`config.mk`:
```
export PLATFORM = ihp-sg13g2
export DESIGN_NAME = mac_seq_ctrl
export DESIGN_NICKNAME = d
export VERILOG_FILES = /design/src/rtl/mac_seq_pkg.sv /design/src/rtl/mac_pipe.sv /design/src/rtl/mac_seq_ctrl.sv
export SDC_FILE = /design/constraint.sdc
export NUM_CORES = 1
export LEC_CHECK = 0
export ABC_AREA = 1
export BUFFER_PORTS_ARGS = -buffer_cell sg13g2_buf_2
export CAP_MARGIN = 20
export CORE_UTILIZATION = 50
export CTS_CLUSTER_SIZE = 7
export DETAILED_ROUTE_END_ITERATION = 6
export PLACE_DENSITY = 0.69
export SYNTH_ARGS = -nofsm -noshare
export SYNTH_HDL_FRONTEND = slang
export SYNTH_SLANG_ARGS = --single-unit
```
`constraint.sdc`:
```
create_clock -name clk -period 2.6 [get_ports clk]
set_input_delay 0.26 -clock clk [delete_from_list [all_inputs] [get_ports clk]]
set_output_delay 0.26 -clock clk [all_outputs]
set_load 0.05 [all_outputs]
```
`src/rtl/mac_seq_pkg.sv`:
```
// Shared types and default widths for the multiply-accumulate sequencer.
// Saturation is only built when MAC_SEQ_SAT_EN is defined.
package mac_seq_pkg;

  localparam int DATA_W_DEF = 8;
  localparam int ACC_W_DEF  = 16;
  localparam int LEN_W_DEF  = 4;

  // Largest accumulator value at the default width; saturating builds clamp here.
  localparam logic [ACC_W_DEF-1:0] SAT_MAX_DEF = '1;

  typedef enum logic [1:0] {
    IDLE  = 2'd0,
    LOAD  = 2'd1,
    DRAIN = 2'd2,
    DONE  = 2'd3
  } state_t;

endpackage

```
`src/rtl/mac_pipe.sv`:
```
// Registered multiply-accumulate stage: operand regs, product-valid flag and accumulator.
// MAC_SEQ_SAT_EN selects a saturating accumulate with a sticky overflow flag.
module mac_pipe
  import mac_seq_pkg::*;
#(
  parameter int DATA_W = DATA_W_DEF,
  parameter int ACC_W  = ACC_W_DEF
) (
  input  logic              clk,
  input  logic              rst_n,
  input  logic              clr,
  input  logic              load,
  input  logic              abort,
  input  logic [DATA_W-1:0] in_a,
  input  logic [DATA_W-1:0] in_b,
  output logic [ACC_W-1:0]  acc,
  output logic              ovf,
  output logic              pv
);

  logic [DATA_W-1:0]   a_r;
  logic [DATA_W-1:0]   b_r;
  logic [2*DATA_W-1:0] prod;

  assign prod = {{DATA_W{1'b0}}, a_r} * {{DATA_W{1'b0}}, b_r};

`ifdef MAC_SEQ_SAT_EN
  // One extra bit catches the carry out so the clamp can be decided in one cycle.
  logic [ACC_W:0] sum;
  assign sum = {1'b0, acc} + (ACC_W+1)'(prod);

  always_ff @(posedge clk or negedge rst_n) begin
    if (!rst_n) begin
      acc <= '0;
      ovf <= 1'b0;
    end else if (abort) begin
      ovf <= 1'b0;
    end else if (clr) begin
      acc <= '0;
      ovf <= 1'b0;
    end else if (pv) begin
      if (sum[ACC_W]) begin
        acc <= {ACC_W{1'b1}};
        ovf <= 1'b1;
      end else begin
        acc <= sum[ACC_W-1:0];
      end
    end
  end
`else
  logic [ACC_W-1:0] sum;
  assign sum = acc + ACC_W'(prod);
  assign ovf = 1'b0;

  always_ff @(posedge clk or negedge rst_n) begin
    if (!rst_n) begin
      acc <= '0;
    end else if (!abort) begin
      if (clr) begin
        acc <= '0;
      end else if (pv) begin
        acc <= sum;
      end
    end
  end
`endif

  always_ff @(posedge clk or negedge rst_n) begin
    if (!rst_n) begin
      a_r <= '0;
      b_r <= '0;
      pv  <= 1'b0;
    end else if (abort) begin
      pv <= 1'b0;
    end else begin
      pv <= load;
      if (load) begin
        a_r <= in_a;
        b_r <= in_b;
      end
    end
  end

endmodule

```
`src/rtl/mac_seq_ctrl.sv`:
```
// Dot-product job sequencer: FSM, term counter and stream handshakes around mac_pipe.
// Build option MAC_SEQ_SAT_EN enables saturating accumulation and res_ovf.
module mac_seq_ctrl
  import mac_seq_pkg::*;
#(
  parameter int DATA_W = DATA_W_DEF,
  parameter int ACC_W  = ACC_W_DEF,
  parameter int LEN_W  = LEN_W_DEF
) (
  input  logic              clk,
  input  logic              rst_n,
  input  logic              start,
  input  logic [LEN_W-1:0]  cfg_len,
  input  logic              abort,
  input  logic              in_valid,
  output logic              in_ready,
  input  logic [DATA_W-1:0] in_a,
  input  logic [DATA_W-1:0] in_b,
  output logic              busy,
  output logic              res_valid,
  input  logic              res_ready,
  output logic [ACC_W-1:0]  res_data,
  output logic              res_ovf,
  output state_t            dbg_state
);

  // Handshakes: a transfer happens on a rising edge where valid && ready are both
  // high; valid and payload must hold until that edge, ready may change freely.

  state_t           state, state_nxt;
  logic [LEN_W-1:0] cnt, cnt_nxt;
  logic [LEN_W-1:0] len_q, len_nxt;
  logic             clr, load, pv;

  always_ff @(posedge clk or negedge rst_n) begin
    if (!rst_n) begin
      state <= IDLE;
      cnt   <= '0;
      len_q <= '0;
    end else begin
      state <= state_nxt;
      cnt   <= cnt_nxt;
      len_q <= len_nxt;
    end
  end

  always_comb begin
    state_nxt = state;
    cnt_nxt   = cnt;
    len_nxt   = len_q;
    clr       = 1'b0;
    load      = 1'b0;
    in_ready  = (state == LOAD);
    busy      = (state != IDLE);
    res_valid = (state == DONE);
    if (abort) begin
      state_nxt = IDLE;
      cnt_nxt   = '0;
    end else begin
      unique case (state)
        IDLE: if (start) begin
          clr       = 1'b1;
          cnt_nxt   = '0;
          len_nxt   = cfg_len;
          state_nxt = (cfg_len != '0) ? LOAD : DONE;
        end
        LOAD: if (in_valid) begin
          load    = 1'b1;
          cnt_nxt = cnt + 1'b1;
          if (cnt + 1'b1 == len_q) state_nxt = DRAIN;
        end
        DRAIN: if (pv) state_nxt = DONE;
        DONE:  if (res_ready) state_nxt = IDLE;
        default: state_nxt = IDLE;
      endcase
    end
  end

  mac_pipe #(
    .DATA_W (DATA_W),
    .ACC_W  (ACC_W)
  ) u_pipe (
    .clk   (clk),
    .rst_n (rst_n),
    .clr   (clr),
    .load  (load),
    .abort (abort),
    .in_a  (in_a),
    .in_b  (in_b),
    .acc   (res_data),
    .ovf   (res_ovf),
    .pv    (pv)
  );

  assign dbg_state = state;

endmodule
```
==> run_results.csv, run 1 <==
group,metric,value,unit
placed_design,gp_congestion,0.532,
layout,diodes,0,
yosys,post-synth-top-count-cell,"sg13g2_nand2_1",
grt,grt_pass1_wl,24.7,mm
routing,postRouteWirelength,15.3,mm
timing,final-setup-viol-count,0,
worst_setup_path,cp_data_arrival_time,2.62,ns
worst_setup_path,path_max_fanout,7,
worst_setup_path,critPathLaunch,"u_pipe.a_r[1]",
yosys,synth_seq_area_share,0.245,
layout,area.growth.synth_to_final,9.97,%
clock_network,tritoncts_clock_tree,"built",
floorplanning,ioPinCount,48,
hold_path,hold-path-cell-count,3,
clock_network,postCtsHoldBufs,0,
clock_network,clockRootBuffer,"sg13g2_buf_4",
timing,drv_slew,0,
yosys,ys_ff_latch,43,
layout,fin_cells,840,
worst_setup_path,critical_path.slowest_cell,"sg13g2_dfrbpq_2",
layout,drive_above_1_share,0.177,
routing,drt_drc_violations_left,0,
floorplanning,die-area,27600,um^2
timing,pins_over_their_fanout_limit,0,
timing,worst_clock_skew,0.00602,ns
job,max_cap_viol_count,0,
hold_path,min-delay-start,"in_a[0]",
worst_setup_path,cp.required,2.72,ns
clock_network,clock_latency,0.23,ns
hold_path,min_path_type,"in -> reg",
clock_network,path_clk_slew,0.05,ns
floorplanning,nWellTaps,0,
routing,average_via_count_per_standard_cell,5.48,
grt,vias_in_the_first_global_route,4389,
floorplanning,die_w,166,um
yosys,synth-warning-count,1,
yosys,synth_commonest_cells,"144 x sg13g2_nand2_1, 94 x sg13g2_inv_1, 64 x sg13g2_xnor2_1",
floorplanning,std_cell_rows,34,
timing,fin_crit,2.50,ns
clock_network,tritoncts.num_buffers,9,
timing,setup_repair_after_global_routing_missed_its_margin,"true",
timing,timing.final.hold_violations,0,
worst_setup_path,worstSetupEndpointType,"flip-flop",
clock_network,clock_tree.buffer_depth,2,
yosys,syn_area_cell,11.9,um^2
clock_network,cts_max_level,3,
yosys,mappedNetlistArea,8610,um^2
routing,detailed_route_via_count,4602,
yosys,synthesis.nets,748,
worst_setup_path,worstRegToRegCells,28,
timing,slew_headroom,0.820,
worst_setup_path,critical_path.most_common_cell,"sg13g2_buf_1",
worst_setup_path,crit_path_start_kind,"flip-flop",
floorplanning,core,16800,um^2
routing,wl_per_cell,18.2,um
yosys,yosys.area.top_type,"sg13g2_dfrbpq_1",
run_status,status,"finished, final reports clean",
worst_setup_path,r2r_start,"u_pipe.a_r[1]",
floorplanning,dieHeight,166,um
grt,grt_util_overall,0.0742,
timing,fmax,400,MHz
worst_setup_path,cpPeakStageDelay,0.23,ns
clock_network,cts.sink_count,43,
routing,metal4_length,673,um
routing,detail-route-antenna-nets,0,
yosys,synthTopCellsByArea,"sg13g2_dfrbpq_1 24%, sg13g2_nand2_1 12%, sg13g2_xnor2_1 11%, sg13g2_inv_1 5.9%, sg13g2_nand3_1 5.5%",
grt,maximum_number_of_pins_on_one_net_before_global_route_repair,9,
timing,tightest_slew,0.452,ns
placed_design,post-dp-hpwl,12.2,mm
yosys,post-synth-top-area-fraction,0.245,
placed_design,place.detailed.instances,773,
routing,metal3WireLength,6.33,mm
worst_setup_path,worstSetupPathType,"reg -> reg",
yosys,ys_types,33,
routing,routedLengthmetal2,8.27,mm
routing,route.top_layer_used,"Metal4",
routing,first_iter_violations,231,
routing,drt-pass1-iter-count,4,
placed_design,io_buffer_count,46,
yosys,synthesis.instances,722,
floorplanning,effective_utilization_at_floorplan,0.513,
grt,grt_remaining_overflow,0,
layout,num-nets-final,863,
grt,number_of_antenna_violations_at_the_first_check_in_global_routing,0,
timing,layout_worst_path_cycle_share,0.963,
yosys,synth_flop_cell,"sg13g2_dfrbpq_1",
-- layout make-up --
type,count,area [um^2]
fill,1015,7320
multi-input combinational,559,5570
sequential,43,2130
timing repair buffer,127,1080
inverter,96,526
clock buffer,9,131
clock inverter,5,27.2
tie,1,7.26
-- logic make-up after synthesis --
logic type	count (synthesis)	synth area share
XOR/XNOR	88	0.148
AND/OR/NAND/NOR	363	0.353
flip-flops	43	0.245
AO/OA/AOI/OAI	91	0.0991
buffers and inverters	119	0.117
multiplexers	17	0.0365
other	1	0.000843
-- worst paths after layout --
check / end / slack [ns]
worst max-delay path: u_pipe.acc[2] / 0.1
worst min-delay path: u_pipe.a_r[0] / 0.19
worst max register to register: u_pipe.acc[2] / 0.1
worst min register to register: len_q[1] / 0.31
max in group asynchronous: u_pipe.pv / 1.83
min in group asynchronous: u_pipe.acc[15] / 0.23
-- sequential cells by signal (all words and copies together), names as in the netlist --
signal and count:
cnt 4, dbg_state 2, len_q 4, u_pipe.a_r 8, u_pipe.acc 16, u_pipe.b_r 8
u_pipe.pv 1
-- what timing repair did --
item / CTS / global route
endpoints found under the setup margin: 0 / 6
gates resized for setup: 0 / 40
setup buffers: 0 / 53
-- per-stage QoR --
stage | area (um^2) | util | TNS, ns | worst slack (ns) | hold WS [ns]
2_1_floorplan | 8610 | - | 0 | 0.437 | 0.281
3_3_place_gp | 8770 | 0.522 | 0 | 0.169 | 0.298
3_5_place_dp | 8770 | 0.522 | 0 | 0.0430 | 0.300
4_1_cts | 8920 | 0.532 | 0 | 0.0301 | 0.180
5_1_grt | 9460 | 0.564 | -0.484 | -0.153 | 0.172
6_report | 9460 | 0.564 | 0 | 0.0970 | 0.191
-- layer usage --
metal | GRT usage | vias to the layer above
Metal1 | - | 2521
Metal2 | 0.195 | 1972
Metal3 | 0.111 | 109
Metal4 | 0.000491 | 0
Metal5 | 0 | -
-- worst max-delay path, delay by kind of cell, from the launching register on --
kind                   cells  cell delay, ns
AO/OA/AOI/OAI              2            0.12
buffers and inverters     20            1.29
flip-flops                 1            0.23
XOR/XNOR                   2            0.36
AND/OR/NAND/NOR            4            0.37
-- cells in the final DEF, fill, tap and decap left out --
master / count
sg13g2_nand2_1: 128
sg13g2_inv_1: 99
sg13g2_buf_1: 74
sg13g2_xnor2_1: 64
sg13g2_nor2_1: 57
sg13g2_nand2_2: 55
sg13g2_nand3_1: 52
sg13g2_buf_2: 49
sg13g2_o21ai_1: 40
sg13g2_a21oi_1: 40
sg13g2_dfrbpq_1: 31
sg13g2_xor2_1: 24
sg13g2_nand2b_1: 19
sg13g2_nor2b_1: 18
sg13g2_mux2_1: 14
sg13g2_dfrbpq_2: 12
sg13g2_buf_4: 9
sg13g2_and2_1: 8
sg13g2_nor3_1: 7
sg13g2_a21oi_2: 6
sg13g2_nand3b_1: 5
sg13g2_a22oi_1: 4
sg13g2_nor2_2: 4
sg13g2_buf_8: 4
sg13g2_mux2_2: 3
sg13g2_inv_2: 2
sg13g2_nand2b_2: 2
sg13g2_nor2b_2: 2
sg13g2_or2_1: 2
sg13g2_nor4_1: 2
sg13g2_or2_2: 1
sg13g2_a21o_1: 1
sg13g2_nand4_1: 1
sg13g2_tielo: 1
Power of run 1 is not shown: default switching activity piles up to over one toggle a cycle in this logic, so the estimate is an artifact.
==> run 2, diff against run 1 <==
Settings changed: CORE_ASPECT_RATIO set to 0.5.
==> run_results.csv, run 2 (same netlist as run 1, synthesis figures left out) <==
group,metric,value,unit
run_status,status,"finished, final reports clean",
timing,worst_clock_skew,0.00476,ns
clock_network,cts.sink_count,43,
worst_setup_path,worstSetupEndpointType,"flip-flop",
floorplanning,ioPinCount,48,
layout,area.growth.synth_to_final,10.3,%
floorplanning,dieHeight,128,um
timing,setup_repair_after_global_routing_missed_its_margin,"true",
floorplanning,core,16800,um^2
timing,fmax,396,MHz
layout,diodes,0,
worst_setup_path,cp_data_arrival_time,2.57,ns
timing,fin_crit,2.53,ns
routing,metal3WireLength,7.23,mm
layout,largest_registers,"u_pipe.acc (16), u_pipe.a_r (8), u_pipe.b_r (8)",
floorplanning,nWellTaps,0,
timing,tightest_slew,0.495,ns
routing,drt-pass1-iter-count,4,
timing,timing.final.hold_violations,0,
routing,metal4_length,411,um
hold_path,hold-path-cell-count,3,
routing,postRouteWirelength,15.7,mm
hold_path,hold-path-endpoint,"u_pipe.b_r[0]",
timing,slew_headroom,0.803,
routing,wl_per_cell,18.9,um
routing,first_iter_violations,225,
layout,layout_commonest_cell,"sg13g2_nand2_1",
worst_setup_path,critical_path.slowest_cell,"sg13g2_dfrbpq_2",
worst_setup_path,r2r_start,"u_pipe.b_r[1]",
clock_network,clock_latency,0.18,ns
timing,pins_over_their_fanout_limit,0,
layout,registers.top_by_ff_count,"u_pipe.acc",
floorplanning,std_cell_rows,24,
floorplanning,die-area,28200,um^2
worst_setup_path,critical_path.most_common_cell,"sg13g2_buf_1",
timing,drv_slew,0,
worst_setup_path,regToRegSetupSlack,0.07,ns
grt,grt_remaining_overflow,0,
clock_network,clockRootBuffer,"sg13g2_buf_8",
routing,routedLengthmetal2,8.01,mm
clock_network,postCtsHoldBufs,0,
worst_setup_path,cpPeakStageDelay,0.19,ns
grt,maximum_number_of_pins_on_one_net_before_global_route_repair,9,
worst_setup_path,worstSetupPathType,"reg -> reg",
grt,grt_util_overall,0.0734,
floorplanning,die_w,221,um
grt,number_of_antenna_violations_at_the_first_check_in_global_routing,0,
layout,largest_reg_flops,16,
placed_design,post-place-ws,0.0262,ns
placed_design,post-dp-hpwl,12.2,mm
placed_design,io_buffer_count,46,
worst_setup_path,r2r-end,"u_pipe.acc[3]",
layout,commonest_cells_after_routing_fill_and_taps_aside,"127 x sg13g2_nand2_1, 99 x sg13g2_inv_1, 64 x sg13g2_xnor2_1",
routing,average_via_count_per_standard_cell,5.37,
routing,detail-route-antenna-nets,0,
hold_path,min-delay-start,"in_b[0]",
placed_design,gp_congestion,0.502,
grt,grt_pass1_wl,24.4,mm
hold_path,min_path_type,"in -> reg",
job,max_cap_viol_count,0,
floorplanning,effective_utilization_at_floorplan,0.513,
timing,finalSetupTns,0,ns
layout,num-nets-final,850,
clock_network,tritoncts.num_buffers,9,
timing,timing.final.ws_setup,0.0747,ns
grt,vias_in_the_first_global_route,4351,
layout,filler_cell_count,1009,
layout,fin_cells,827,
layout,drive_above_1_share,0.190,
timing,final-setup-viol-count,0,
timing,layout_worst_path_cycle_share,0.971,
clock_network,path_clk_slew,0.03,ns
worst_setup_path,cp.required,2.64,ns
clock_network,tritoncts_clock_tree,"built",
clock_network,clock_tree.buffer_depth,2,
clock_network,cts_max_level,3,
routing,detailed_route_via_count,4437,
worst_setup_path,worstRegToRegCells,28,
worst_setup_path,path_max_fanout,6,
worst_setup_path,crit_path_start_kind,"flip-flop",
placed_design,place.detailed.instances,774,
routing,drt_drc_violations_left,0,
[run 2: cell types whose count changed in the layout (fill, tap and decap cells not counted), moves of 3 or more]
cell	previous run	this run
sg13g2_buf_1	74	56
sg13g2_buf_8	4	14
sg13g2_a21oi_2	6	9
sg13g2_buf_4	9	0
sg13g2_buf_2	49	53
sg13g2_a21oi_1	40	37
[run 2: how the worst max path moves through the flow]
stage | from | end | slack, ns
2_1_floorplan | u_pipe.b_r[1] | u_pipe.acc[15] | 0.44
4_1_cts | u_pipe.b_r[3] | u_pipe.acc[15] | 0.008
6_report | u_pipe.b_r[1] | u_pipe.acc[3] | 0.07
3_3_place_gp | u_pipe.b_r[3] | u_pipe.acc[14] | 0.09
5_1_grt | u_pipe.b_r[1] | u_pipe.acc[3] | -0.17
3_5_place_dp | u_pipe.b_r[3] | u_pipe.acc[15] | 0.03
[run 2: worst max-delay path: cells and delay by family (launching register included)]
family	cells	cell delay (ns)
buffers and inverters	18	1.29
and+or+nand+nor	5	0.33
xor gates and xnor gates	4	0.53
DFF	1	0.19
AOI/OAI and AO/OA	1	0.06
[run 2: per-stage QoR]
step                      hold slack (ns)  area [um^2]  utilization
after CTS                           0.238         9020        0.538
final                               0.248         9490        0.566
after detailed placement            0.301         8780        0.524
after global routing                0.246         9490        0.566
after global placement              0.296         8780        0.524
after floorplan                     0.281         8610            -
[run 2: repair_timing]
item / 4_1_cts / 5_1_grt
gates resized for setup: 0 / 46
setup buffers: 0 / 39
setup endpoints to repair: 0 / 5
[run 2: layout make-up]
class	count	area, um^2	area share
multi-input cells	559	5580	0.588
clock buffers	9	212	0.0224
clock inverters	5	27.2	0.00287
repair buffers	114	1010	0.106
inverters	96	526	0.0554
flip-flops and latches	43	2130	0.224
tie cells	1	7.26	0.000765
[run 2: per-layer routing]
| layer | share of wire | track usage |
|---|---|---|
| Metal5 | 0 | 0 |
| Metal3 | 0.46 | 0.132 |
| Metal2 | 0.51 | 0.165 |
| Metal4 | 0.026 | 0 |
Power of run 2 is left out for the same reason.
==> run 3, diff against run 2 <==
Settings changed: CORE_MARGIN set to 17.
==> run_results.csv, run 3 (same netlist as run 1, synthesis figures left out) <==
group,metric,value,unit
grt,grt_pass1_wl,24.4,mm
clock_network,cts_max_level,3,
worst_setup_path,crit_path_start_kind,"flip-flop",
grt,grt_util_overall,0.0738,
routing,average_via_count_per_standard_cell,5.37,
run_status,status,"finished, final reports clean",
timing,layout_worst_path_cycle_share,0.969,
timing,drv_slew,0,
floorplanning,nWellTaps,0,
routing,first_iter_violations,171,
clock_network,postCtsHoldBufs,0,
routing,postRouteWirelength,15.4,mm
routing,drt-pass1-iter-count,4,
job,max_cap_viol_count,0,
floorplanning,std_cell_rows,24,
clock_network,clock_latency,0.18,ns
grt,vias_in_the_first_global_route,4321,
layout,drive_above_1_share,0.169,
worst_setup_path,cp.required,2.66,ns
worst_setup_path,cpLargestDelayFamily,"simple AND/OR/NAND/NOR gates",
grt,number_of_antenna_violations_at_the_first_check_in_global_routing,0,
routing,detail-route-antenna-nets,0,
layout,final-seq-area,2130,um^2
worst_setup_path,worstSetupEndpointType,"flip-flop",
worst_setup_path,timing.critical_path.buf_inv,1,
layout,layout_commonest_cell,"sg13g2_nand2_1",
timing,setup_repair_after_global_routing_missed_its_margin,"true",
floorplanning,core,16800,um^2
layout,multi_input_area,5540,um^2
grt,grt_remaining_overflow,0,
layout,fin_cells,828,
timing,slew_headroom,0.773,
routing,wl_per_cell,18.6,um
layout,largest_reg_flops,16,
layout,largest_registers,"u_pipe.acc (16), u_pipe.a_r (8), u_pipe.b_r (8)",
clock_network,tritoncts.num_buffers,9,
layout,area.growth.synth_to_final,9.42,%
timing,timing.final.hold_violations,0,
routing,detailed_route_via_count,4449,
clock_network,path_clk_slew,0.03,ns
clock_network,clockRootBuffer,"sg13g2_buf_8",
floorplanning,die-area,27800,um^2
worst_setup_path,path_max_fanout,7,
layout,commonest_cells_after_routing_fill_and_taps_aside,"136 x sg13g2_nand2_1, 99 x sg13g2_inv_1, 64 x sg13g2_xnor2_1",
floorplanning,ioPinCount,48,
worst_setup_path,cpPeakStageDelay,0.23,ns
timing,final-setup-viol-count,0,
worst_setup_path,worstSetupPathType,"reg -> reg",
routing,drt_drc_violations_left,0,
timing,pins_over_their_fanout_limit,0,
placed_design,io_buffer_count,46,
layout,diodes,0,
timing,tightest_slew,0.569,ns
timing,worst_clock_skew,0.00337,ns
layout,num-nets-final,851,
layout,registers.top_by_ff_count,"u_pipe.acc",
floorplanning,die_w,220,um
timing,fmax,397,MHz
grt,maximum_number_of_pins_on_one_net_before_global_route_repair,9,
worst_setup_path,cp_data_arrival_time,2.58,ns
worst_setup_path,critical_path.slowest_cell,"sg13g2_dfrbpq_2",
clock_network,cts.sink_count,43,
clock_network,tritoncts_clock_tree,"built",
floorplanning,effective_utilization_at_floorplan,0.513,
placed_design,gp_congestion,0.519,
clock_network,clock_tree.buffer_depth,2,
timing,fin_crit,2.52,ns
layout,filler_cell_count,995,
placed_design,post-dp-hpwl,12.2,mm
placed_design,place.detailed.instances,771,
hold_path,min_path_type,"in -> reg",
floorplanning,dieHeight,127,um
## run 3: changes by cell type in the layout (fill, tap and decap cells not counted), sizes merged
cell  change
buf       +1
## run 3: final timing paths
check                              startpoint        endpoint  slack (ns)  depth (start not counted)
min in group asynchronous               rst_n  u_pipe.acc[10]        0.32                          1
worst max-delay path            u_pipe.b_r[1]  u_pipe.acc[15]        0.08                         25
worst min-delay path                  in_b[0]   u_pipe.b_r[0]        0.25                          3
max in group asynchronous               rst_n   u_pipe.b_r[4]        1.58                          4
worst max register to register  u_pipe.b_r[1]  u_pipe.acc[15]        0.08                         25
worst min register to register         cnt[3]          cnt[3]        0.30                          2
## run 3: layout make-up
| class | count | share of cell area |
|---|---|---|
| timing repair buffer | 115 | 0.104 |
| inverter | 96 | 0.0559 |
| clock inverter | 5 | 0.00289 |
| sequential | 43 | 0.226 |
| multi-input combinational | 559 | 0.588 |
| clock buffer | 9 | 0.0225 |
| tie | 1 | 0.000771 |
## run 3: worst register-to-register path, delay by kind of cell, from the launching register on
kind,cells,stage delay [ns]
buffers and inverters,1,0.11
AOI/OAI and AO/OA,2,0.26
DFF,1,0.23
and+or+nand+nor,20,1.50
xor gates and xnor gates,2,0.30
## run 3: repair_timing
action                                  in CTS  in global routing
gates resized for setup                      0                 33
setup buffers                                0                 43
endpoints found under the setup margin       0                  5
## run 3: metrics by stage
step / setup TNS (ns) / area [um^2] / hold slack (ns) / utilization / setup WS [ns]
after floorplan: 0 / 8610 / 0.281 / - / 0.437
after global placement: 0 / 8740 / 0.298 / 0.521 / 0.0850
after detailed placement: 0 / 8740 / 0.299 / 0.521 / 0.00917
after CTS: 0 / 8980 / 0.238 / 0.535 / 0.0208
after global routing: -0.331 / 9420 / 0.243 / 0.562 / -0.132
final: 0 / 9420 / 0.247 / 0.562 / 0.0813
## run 3: per-layer routing
metal | wire length [um] | global-route usage | up-vias
Metal5 | 0 | 0 | -
Metal4 | 316 | 0.000654 | 0
Metal3 | 7160 | 0.128 | 52
Metal2 | 7950 | 0.171 | 1896
Metal1 | - | - | 2501
Power of run 3 is left out for the same reason.
